File: src/rtl/merge2_arbiter.sv
`default_nettype none
// ============================================================================
//  Module      : merge2_arbiter
//  Description : Round-robin 2:1 packet merge; emits grant id on G, then the
//                packet on Out, with saturating per-input accept counters.
//  Revision    : 1.0 - initial release
// ============================================================================
module merge2_arbiter #(
    parameter int DATA_W = 9,
    parameter int CNT_W  = 8
) (
    input  logic              CLK,
    input  logic              RESET,
    input  logic              in0_valid,
    input  logic [DATA_W-1:0] in0_data,
    output logic              in0_ready,
    input  logic              in1_valid,
    input  logic [DATA_W-1:0] in1_data,
    output logic              in1_ready,
    output logic              g_valid,
    output logic              g_data,
    input  logic              g_ready,
    output logic              out_valid,
    output logic [DATA_W-1:0] out_data,
    input  logic              out_ready,
    output logic [CNT_W-1:0]  cnt0,
    output logic [CNT_W-1:0]  cnt1
);

    typedef enum logic [1:0] {
        S_IDLE     = 2'd0,
        S_SEND_G   = 2'd1,
        S_SEND_OUT = 2'd2
    } state_t;

    localparam logic [CNT_W-1:0] c_cnt_max = '1;
    localparam logic [CNT_W-1:0] c_cnt_one = {{(CNT_W-1){1'b0}}, 1'b1};

    state_t            r_state;
    logic              r_prio;
    logic              r_win;
    logic              r_g_valid;
    logic              r_out_valid;
    logic [DATA_W-1:0] r_pkt;
    logic [CNT_W-1:0]  r_cnt0;
    logic [CNT_W-1:0]  r_cnt1;

    logic              w_sel;
    logic              w_accept;

    // A lone requester wins regardless of prio; prio only breaks ties.
    always_comb begin
        w_sel    = (in0_valid && in1_valid) ? r_prio : in1_valid;
        w_accept = (r_state == S_IDLE) && (in0_valid || in1_valid);
    end

    assign in0_ready = w_accept && !w_sel;
    assign in1_ready = w_accept &&  w_sel;

    assign g_valid   = r_g_valid;
    assign g_data    = r_win;
    assign out_valid = r_out_valid;
    assign out_data  = r_pkt;
    assign cnt0      = r_cnt0;
    assign cnt1      = r_cnt1;

    always_ff @(posedge CLK) begin
        if (RESET) begin
            r_state     <= S_IDLE;
            r_prio      <= 1'b0;
            r_win       <= 1'b0;
            r_g_valid   <= 1'b0;
            r_out_valid <= 1'b0;
            r_pkt       <= '0;
            r_cnt0      <= '0;
            r_cnt1      <= '0;
        end else begin
            case (r_state)
                S_IDLE: begin
                    if (w_accept) begin
                        r_pkt     <= w_sel ? in1_data : in0_data;
                        r_win     <= w_sel;
                        r_g_valid <= 1'b1;
                        r_state   <= S_SEND_G;
                        if (!w_sel && (r_cnt0 != c_cnt_max))
                            r_cnt0 <= r_cnt0 + c_cnt_one;
                        if (w_sel && (r_cnt1 != c_cnt_max))
                            r_cnt1 <= r_cnt1 + c_cnt_one;
                    end
                end
                S_SEND_G: begin
                    if (g_ready) begin
                        r_g_valid   <= 1'b0;
                        r_out_valid <= 1'b1;
                        r_state     <= S_SEND_OUT;
                    end
                end
                S_SEND_OUT: begin
                    if (out_ready) begin
                        r_out_valid <= 1'b0;
                        r_prio      <= ~r_win;
                        r_state     <= S_IDLE;
                    end
                end
                default: begin
                    r_g_valid   <= 1'b0;
                    r_out_valid <= 1'b0;
                    r_state     <= S_IDLE;
                end
            endcase
        end
    end

endmodule
`default_nettype wire

File: config.mk
export PLATFORM = asap7
export DESIGN_NAME = merge2_arbiter
export DESIGN_NICKNAME = d
export VERILOG_FILES = /design/src/rtl/merge2_arbiter.sv
export SDC_FILE = /design/constraint.sdc
export NUM_CORES = 1
export LEC_CHECK = 0
export BUFFER_PORTS_ARGS = -buffer_cell BUFx2_ASAP7_75t_R
export CAP_MARGIN = 0
export CORE_ASPECT_RATIO = 2
export CORE_MARGIN = 1.2
export CORE_UTILIZATION = 52
export CORNER = WC
export DETAILED_ROUTE_END_ITERATION = 8
export HOLD_SLACK_MARGIN = 8.0
export MAX_ROUTING_LAYER = M5
export PLACE_DENSITY = 0.87
export SLEW_MARGIN = 30
export SYNTH_ARGS = -nofsm -noshare
export SYNTH_HDL_FRONTEND = slang
export SYNTH_SLANG_ARGS = --single-unit
File: constraint.sdc
# times in ps, capacitances in fF
create_clock -name CLK -period 390 [get_ports CLK]
set_input_delay 58.5 -clock CLK [delete_from_list [all_inputs] [get_ports CLK]]
set_output_delay 58.5 -clock CLK [all_outputs]
set_load 1 [all_outputs]
==> metrics, run 1 <==
Final HPWL DP 400 um; unique cell type count in the Yosys netlist 26; Yosys warning count 1; Final min period 381 ps; pins over their slew limit 0; most frequent cells in the layout BUFx2 (75), INVx1 (37), DFFHQNx1 (31), AND3x1 (21), AO21x1 (18); final wirelength 498 um; layout net count 290; vias in the first global route 1949; DR WL/cell 1.49 um; Seq pwr share 0.483; GPL Wtd Cong 0.519; Period Utilization, post-route 0.976; worst path cell trace BUFx3, AND3x2, OAI21x1, INVx1, BUFx2; post-synthesis sequential area ratio 0.380; worst r2r src r_state[0]; Post-Syn Nets 227; Placement Rows 34; average cell area after synthesis 0.117 um2; die area 86.0 um2; mapped cell area 23.8 um2; hold depth 2; total number of vias 1936; Fin Hold WS 16.1 ps; vias per inst 5.78; crit path DAT 322 ps; pre-CTS setup slack 35.3 ps; total track usage 0.0957; P_leak 371 nW; core footprint 43.1 um2; Worst Setup Path Type flip-flop to output port; Worst Clk Skew 8.05 ps; Worst path depth 5; share of cells above drive strength 1 0.408; largest fanout on the critical path 2; post-route worst setup slack 9.25 ps; Crit path largest cell delay 93 ps; Synth area leader DFFHQNx1; Peak VDD IR 3.08 mV; Starting Density 0.552; placed instance count 319; Tightest Pin Transition 106 ps; Crit. End Element output port; delay-heaviest family, CP flip-flops; deepest clock path buffer count 2; combinational share of power 0.233; power per cell area 5600 nW/um2; min-delay src RESET; clock group share of total power 0.283; CTS Buf Count 5; drt pass-1 iters 3; latest clock arrival within the worst-skew pair 77 ps; top-area cell type share of the netlist area 0.380; Mapped Cells 203; pin count of the biggest net entering global routing 11; #FFs+latches synth 31; CP Launch Type flip-flop; htree depth 2; Sw Share 0.276; fillers 255; Die H 12.0 um; worst hold path class input port to flip-flop; Synth area leaders DFFHQNx1 (38%), AND3x1 (8.1%), INVx1 (6.8%), AO21x1 (6.6%), OA211x2 (5.4%); internal power 0.000125 W; Psw 0.0000477 W; Worst-path clk slew 49 ps; Ports 54; FF/Latch Area 9.04 um2; fmax 2.63 GHz; max-cap violations 0; R2R cell count 7; Slew headroom 0.669; most common cell after layout, fill and taps aside BUFx2; Worst Setup SP r_state[0]; DIE WIDTH 7.18 um; Detailed Route Iter0 Violations 52; Antenna Cells 0; Crit-path slowest cell DFFHQNx1; Root Buffer BUFx2; worst path bufs/invs 3; area grow syn2layout 29.5%; Clock Sink Count 31; worst path required time 332 ps; drc violations 0; status completed; I/O Buffers 53; Setup violations, final 0; Total Power 0.000173 W; GR Overflow Total 0; CTS tree done; first-pass GRT wire length 805 um; Final Hold Viols 0; area of the multi-input gates 11.8 um2; Finished Layout Cells 335; Routed Antenna Nets 0
[metrics by stage]
stage	setup TNS, ps	area [um2]	util
after floorplan	0	23.8	-
after global placement	0	29.1	0.674
after detailed placement	0	29.3	0.679
after CTS	0	30.6	0.709
after global routing	-2.81	30.8	0.714
final	0	30.8	0.714
[sequential cells by signal, summed over array words and instances, names as in the netlist]
register and flops:
out_data 9, r_prio 1, g_valid 1, g_data 1, cnt0 8, cnt1 8
out_valid 1, r_state 2
[final timing paths]
kind | end | slack [ps]
max | in0_ready | 9
min reg2reg | cnt0[7] | 84
min | cnt0[7] | 16
max reg2reg | cnt1[0] | 26
[synthesized netlist by cell type (all sizes together)]
library cell	instances
NAND3	2
NOR2	5
NAND2	14
AOI21	3
OAI21	5
AO32	1
OR3	12
OA211	11
INV	38
BUF	18
XNOR2	1
OA221	1
AND3	22
OR2	1
AOI211	2
OA21	3
AND5	3
AND2	5
OR4	6
DFFHQN	31
AO21	18
OR5	1
[routing by layer]
layer / part of all wire / track usage / routed length (um) / vias up
M7: 0 / - / 0 / -
M6: 0 / - / 0 / 0
M5: 0.058 / 0.0323 / 29 / 0
M4: 0.076 / 0.0271 / 38 / 33
M3: 0.55 / 0.176 / 276 / 109
M2: 0.31 / 0.117 / 154 / 996
M1: - / - / - / 798
[timing repair]
action	CTS	global route
gates resized for setup	2	2
hold buffers	0	0
setup buffers	6	2
endpoints found under the setup margin	2	2
pin swaps	1	1
[kinds of logic (layout without fill, tap and decap cells)]
logic type	count (synthesis)	count (layout)	share of synthesized area
compound gates	44	44	0.202
xor+xnor	1	1	0.00674
buf+inv	56	120	0.129
flops	31	31	0.380
simple gates	71	71	0.283
[power by group through the flow]
stage / logic [W] / registers, W / clock network (W)
final: 0.0000403 / 0.0000834 / 0.0000489
after CTS: 0.0000397 / 0.0000834 / 0.0000490
after detailed placement: 0.0000375 / 0.0000868 / 0
after floorplan: 0.0000274 / 0.0000869 / 0
after global routing: 0.0000425 / 0.0000837 / 0.0000516
after global placement: 0.0000363 / 0.0000867 / 0
[area by class of cell]
type	instances	area share
Clock inverter	1	0.00237
Tap cell	68	0.0644
Inverter	38	0.0549
Sequential cell	31	0.293
Multi-Input combinational cell	116	0.384
Timing Repair Buffer	74	0.179
Clock buffer	7	0.0222
Power figures use the tool's default switching activity.
==> inputs of run 2 (changes only) <==
CORE_UTILIZATION = 55   (was 52)
PLACE_DENSITY = 0.91   (was 0.87)
clock period = 450 ps   (was 390 ps; I/O delays follow)
==> metrics, run 2 (synthesis gave the netlist of run 1 again) <==
status completed; CTS Buf Count 5; GPL Wtd Cong 0.531; pins over their slew limit 0; Sw Share 0.284; GR Overflow Total 0; first-pass GRT wire length 803 um; share of cells above drive strength 1 0.367; max FFs per register 9; die area 82.5 um2; Crit. End Element output port; Final min period 430 ps; CP Launch Type flip-flop; latest clock arrival within the worst-skew pair 74 ps; most common cell after layout, fill and taps aside BUFx2; CTS Hold Bufs 0; internal power 0.0000967 W; Psw 0.0000384 W; FF/Latch Area 9.04 um2; Routed Antenna Nets 0; Antenna Cells 0; Root Buffer BUFx2; drc violations 0; Crit path largest cell delay 117 ps; worst path required time 383 ps; Setup violations, final 0; crit path DAT 362 ps; combinational share of power 0.232; worst hold path class input port to flip-flop; Die H 11.7 um; clock group share of total power 0.228; Worst Clk Skew 6.23 ps; final core utilization 0.716; Peak VDD IR 1.83 mV; drt pass-1 iters 3; Worst Setup Path Type flip-flop to output port; pre-CTS setup slack 78.9 ps; Tightest Pin Transition 111 ps; Final Hold Viols 0; htree depth 2; most frequent cells in the layout BUFx2 (64), INVx1 (37), DFFHQNx1 (31), AND3x1 (22), AO21x1 (18); largest fanout on the critical path 9; I/O Buffers 53; fillers 224; pin count of the biggest net entering global routing 15; Final HPWL DP 386 um; Crit-path slowest cell DFFHQNx1; Worst-path clk slew 44 ps; P_leak 344 nW; post-route worst setup slack 20.3 ps; final wirelength 482 um; total track usage 0.0975; vias per inst 5.67; fmax 2.33 GHz; total number of vias 1797; DR WL/cell 1.52 um; Detailed Route Iter0 Violations 41; RSZ-0062 raised after global routing false; DIE WIDTH 7.05 um; max-cap violations 0; Slew headroom 0.653; Starting Density 0.582; Clock Sink Count 31; layout net count 276; Sum Neg Setup Slack 0 ps; core footprint 40.9 um2; CTS tree done; Ports 54; Placement Rows 33; deepest clock path buffer count 2; area of the multi-input gates 11.8 um2; Seq pwr share 0.540; Period Utilization, post-route 0.955; power per cell area 4620 nW/um2; vias in the first global route 1873; worst path cell trace NAND2x2, NAND3x2, INVx2, BUFx2; area grow syn2layout 23.1%
==> run 2: cell types whose count changed in the layout (fill, tap and decap cells not counted), sizes merged <==
cell,before,now
BUF,81,66
INV,39,38
==> run 2: per-stage QoR <==
stage / total power (W) / hold WS (ps) / cell area (um2) / instances
final: 0.000135 / 29.5 / 29.3 / 317
after global routing: 0.000140 / 25.9 / 29.3 / 317
after CTS: 0.000135 / 28.0 / 29.1 / 315
after detailed placement: 0.000107 / 85.4 / 28.6 / 309
after global placement: 0.000106 / 84.3 / 28.4 / 307
after floorplan: 0.0000991 / 81.4 / 23.8 / 203
==> run 2: worst paths after layout <==
kind         startpoint        end  slack [ps]  depth (start not counted)
min               RESET    cnt1[7]          29                          2
max reg2reg     cnt0[3]    cnt0[0]          72                          4
max              r_prio  in1_ready          20                          4
min reg2reg     cnt0[7]    cnt0[7]          85                          1
==> run 2: critical path: cells and delay by family (launching register included) <==
family | cells | cell delay, ps
DFF | 1 | 117
buffers and inverters | 2 | 71
and+or+nand+nor | 2 | 98
==> run 2: power by group through the flow <==
stage          Sequential (W)   Clock, W  Combinational (W)
6_report            0.0000732  0.0000308          0.0000314
5_1_grt             0.0000735  0.0000329          0.0000334
3_5_place_dp        0.0000758          0          0.0000311
2_1_floorplan       0.0000753          0          0.0000238
3_3_place_gp        0.0000758          0          0.0000300
4_1_cts             0.0000732  0.0000309          0.0000313
==> run 2: layout make-up <==
type / instances / area share
Timing Repair Buffer: 60 / 0.152
Inverter: 38 / 0.0572
Multi-Input combinational cell: 116 / 0.401
Clock buffer: 6 / 0.0149
Tap cell: 66 / 0.0657
Sequential cell: 31 / 0.309
==> run 2: metal layers <==
layer,share of wire,GRT usage,vias to the layer above,wire length [um]
M7,0,-,-,0
M6,0,-,0,0
M5,0.085,0.0468,0,41
M4,0.066,0.0252,28,32
M3,0.49,0.158,94,237
M2,0.35,0.135,907,171
M1,-,-,768,-
==> run 2: timing repair <==
| action | CTS | global route |
|---|---|---|
| setup buffers | 0 | 2 |
| endpoints found under the setup margin | 0 | 1 |
| resized for setup | 0 | 1 |
==> inputs of run 3 (changes only) <==
--- a/config.mk
+++ b/config.mk
@@ -16,4 +16,5 @@
 export MAX_ROUTING_LAYER = M5
 export PLACE_DENSITY = 0.91
+export SKIP_LAST_GASP = 1
 export SLEW_MARGIN = 30
 export SYNTH_ARGS = -nofsm -noshare
==> constraint.sdc (replaced) <==
# times in ps, capacitances in fF
create_clock -name CLK -period 450 [get_ports CLK]
set_input_delay 90 -clock CLK [delete_from_list [all_inputs] [get_ports CLK]]
set_output_delay 90 -clock CLK [all_outputs]
set_load 1 [all_outputs]
==> metrics, run 3 (synthesis gave the netlist of run 1 again) <==
most common cell after layout, fill and taps aside BUFx2; power per cell area 4840 nW/um2; layout net count 279; Detailed Route Iter0 Violations 27; I/O Buffers 53; Crit. End Element output port; total track usage 0.100; Setup violations, final 0; worst path bufs/invs 2; P_leak 350 nW; delay-heaviest family, CP simple AND/OR/NAND/NOR gates; Antenna Cells 0; total number of vias 1883; FF/Latch Area 9.04 um2; fmax 2.30 GHz; crit path DAT 345 ps; drt pass-1 iters 3; share of cells above drive strength 1 0.379; deepest clock path buffer count 2; Period Utilization, post-route 0.966; Crit-path slowest cell DFFHQNx1; CTS Buf Count 5; max-cap violations 0; CTS tree done; Peak VDD IR 2.08 mV; Worst Setup Path Type flip-flop to output port; status completed; most frequent cells in the layout BUFx2 (66), INVx1 (37), DFFHQNx1 (31), AND3x1 (22), AO21x1 (18); CP Launch Type flip-flop; worst hold path class input port to flip-flop; DR WL/cell 1.55 um; Sum Neg Setup Slack 0 ps; Clock Sink Count 31; core footprint 40.9 um2; Root Buffer BUFx2; drc violations 0; Tightest Pin Transition 99.7 ps; pin count of the biggest net entering global routing 15; Die H 11.7 um; largest fanout on the critical path 9; final core utilization 0.726; Ports 54; GR Overflow Total 0; worst path required time 360 ps; vias in the first global route 1931; final wirelength 499 um; Slew headroom 0.688; area grow syn2layout 24.8%; routing usage on M3 0.173; Worst-path clk slew 45 ps; vias per inst 5.85; pins over their slew limit 0; Final HPWL DP 404 um; Crit path largest cell delay 96 ps; latest clock arrival within the worst-skew pair 77 ps; htree depth 2; DIE WIDTH 7.05 um; max FFs per register 9; Routed Antenna Nets 0; fillers 226; area of the multi-input gates 11.8 um2; worst path cell trace AND2x2, NAND3x2, INVx2, BUFx2; busiest grt layer M3; Final Hold Viols 0; M2 Track Usage GR 0.130; Placement Rows 33; GPL Wtd Cong 0.510; Worst Clk Skew 6.81 ps; Final min period 435 ps; Starting Density 0.582; die area 82.5 um2; CTS Hold Bufs 0; first-pass GRT wire length 819 um; routing usage on M4 0.0252
run 3: cell type report:
type | instances | share of cell area
inverter | 38 | 0.0565
multi-input combinational | 116 | 0.396
sequential | 31 | 0.304
tap | 66 | 0.0648
clock buffer | 8 | 0.0226
timing repair buffer | 63 | 0.156
run 3: worst paths after layout:
kind,start,end,slack [ps],depth (start not counted)
max,r_state[1],in1_ready,15,4
min,RESET,cnt1[7],48,2
max reg2reg,cnt0[3],cnt0[0],68,4
min reg2reg,cnt1[7],cnt1[7],85,1
run 3: through the flow:
step | cells | hold slack [ps] | total power [W] | cell area [um2] | worst slack, ps
final | 322 | 47.8 | 0.000144 | 29.7 | 15.3
after global routing | 322 | 45.2 | 0.000148 | 29.7 | -0.567
after CTS | 321 | 48.3 | 0.000144 | 29.6 | 4.11
after detailed placement | 311 | 85.3 | 0.000107 | 28.8 | 60.9
after global placement | 308 | 84.5 | 0.000106 | 28.5 | 57.2
after floorplan | 203 | 81.4 | 0.0000991 | 23.8 | 81.8
run 3: per-layer routing:
metal,part of all wire,up-vias,wire length (um)
M7,0,-,0
M6,0,0,0
M5,0.076,0,38
M4,0.074,31,37
M3,0.52,114,257
M2,0.33,962,166
M1,-,776,-
run 3: power breakdown:
part           switching (W)  total (W)  internal (W)
combinational      0.0000152  0.0000322     0.0000167
sequential        0.00000318  0.0000729     0.0000696
clock              0.0000220  0.0000388     0.0000168
total              0.0000404   0.000144      0.000103
run 3: repair_timing:
action,in CTS,in global routing
endpoints found under the setup margin,1,1
setup buffers,2,1
endpoints found under the hold margin,0,0
pin swaps,0,1
gates resized for setup,0,1
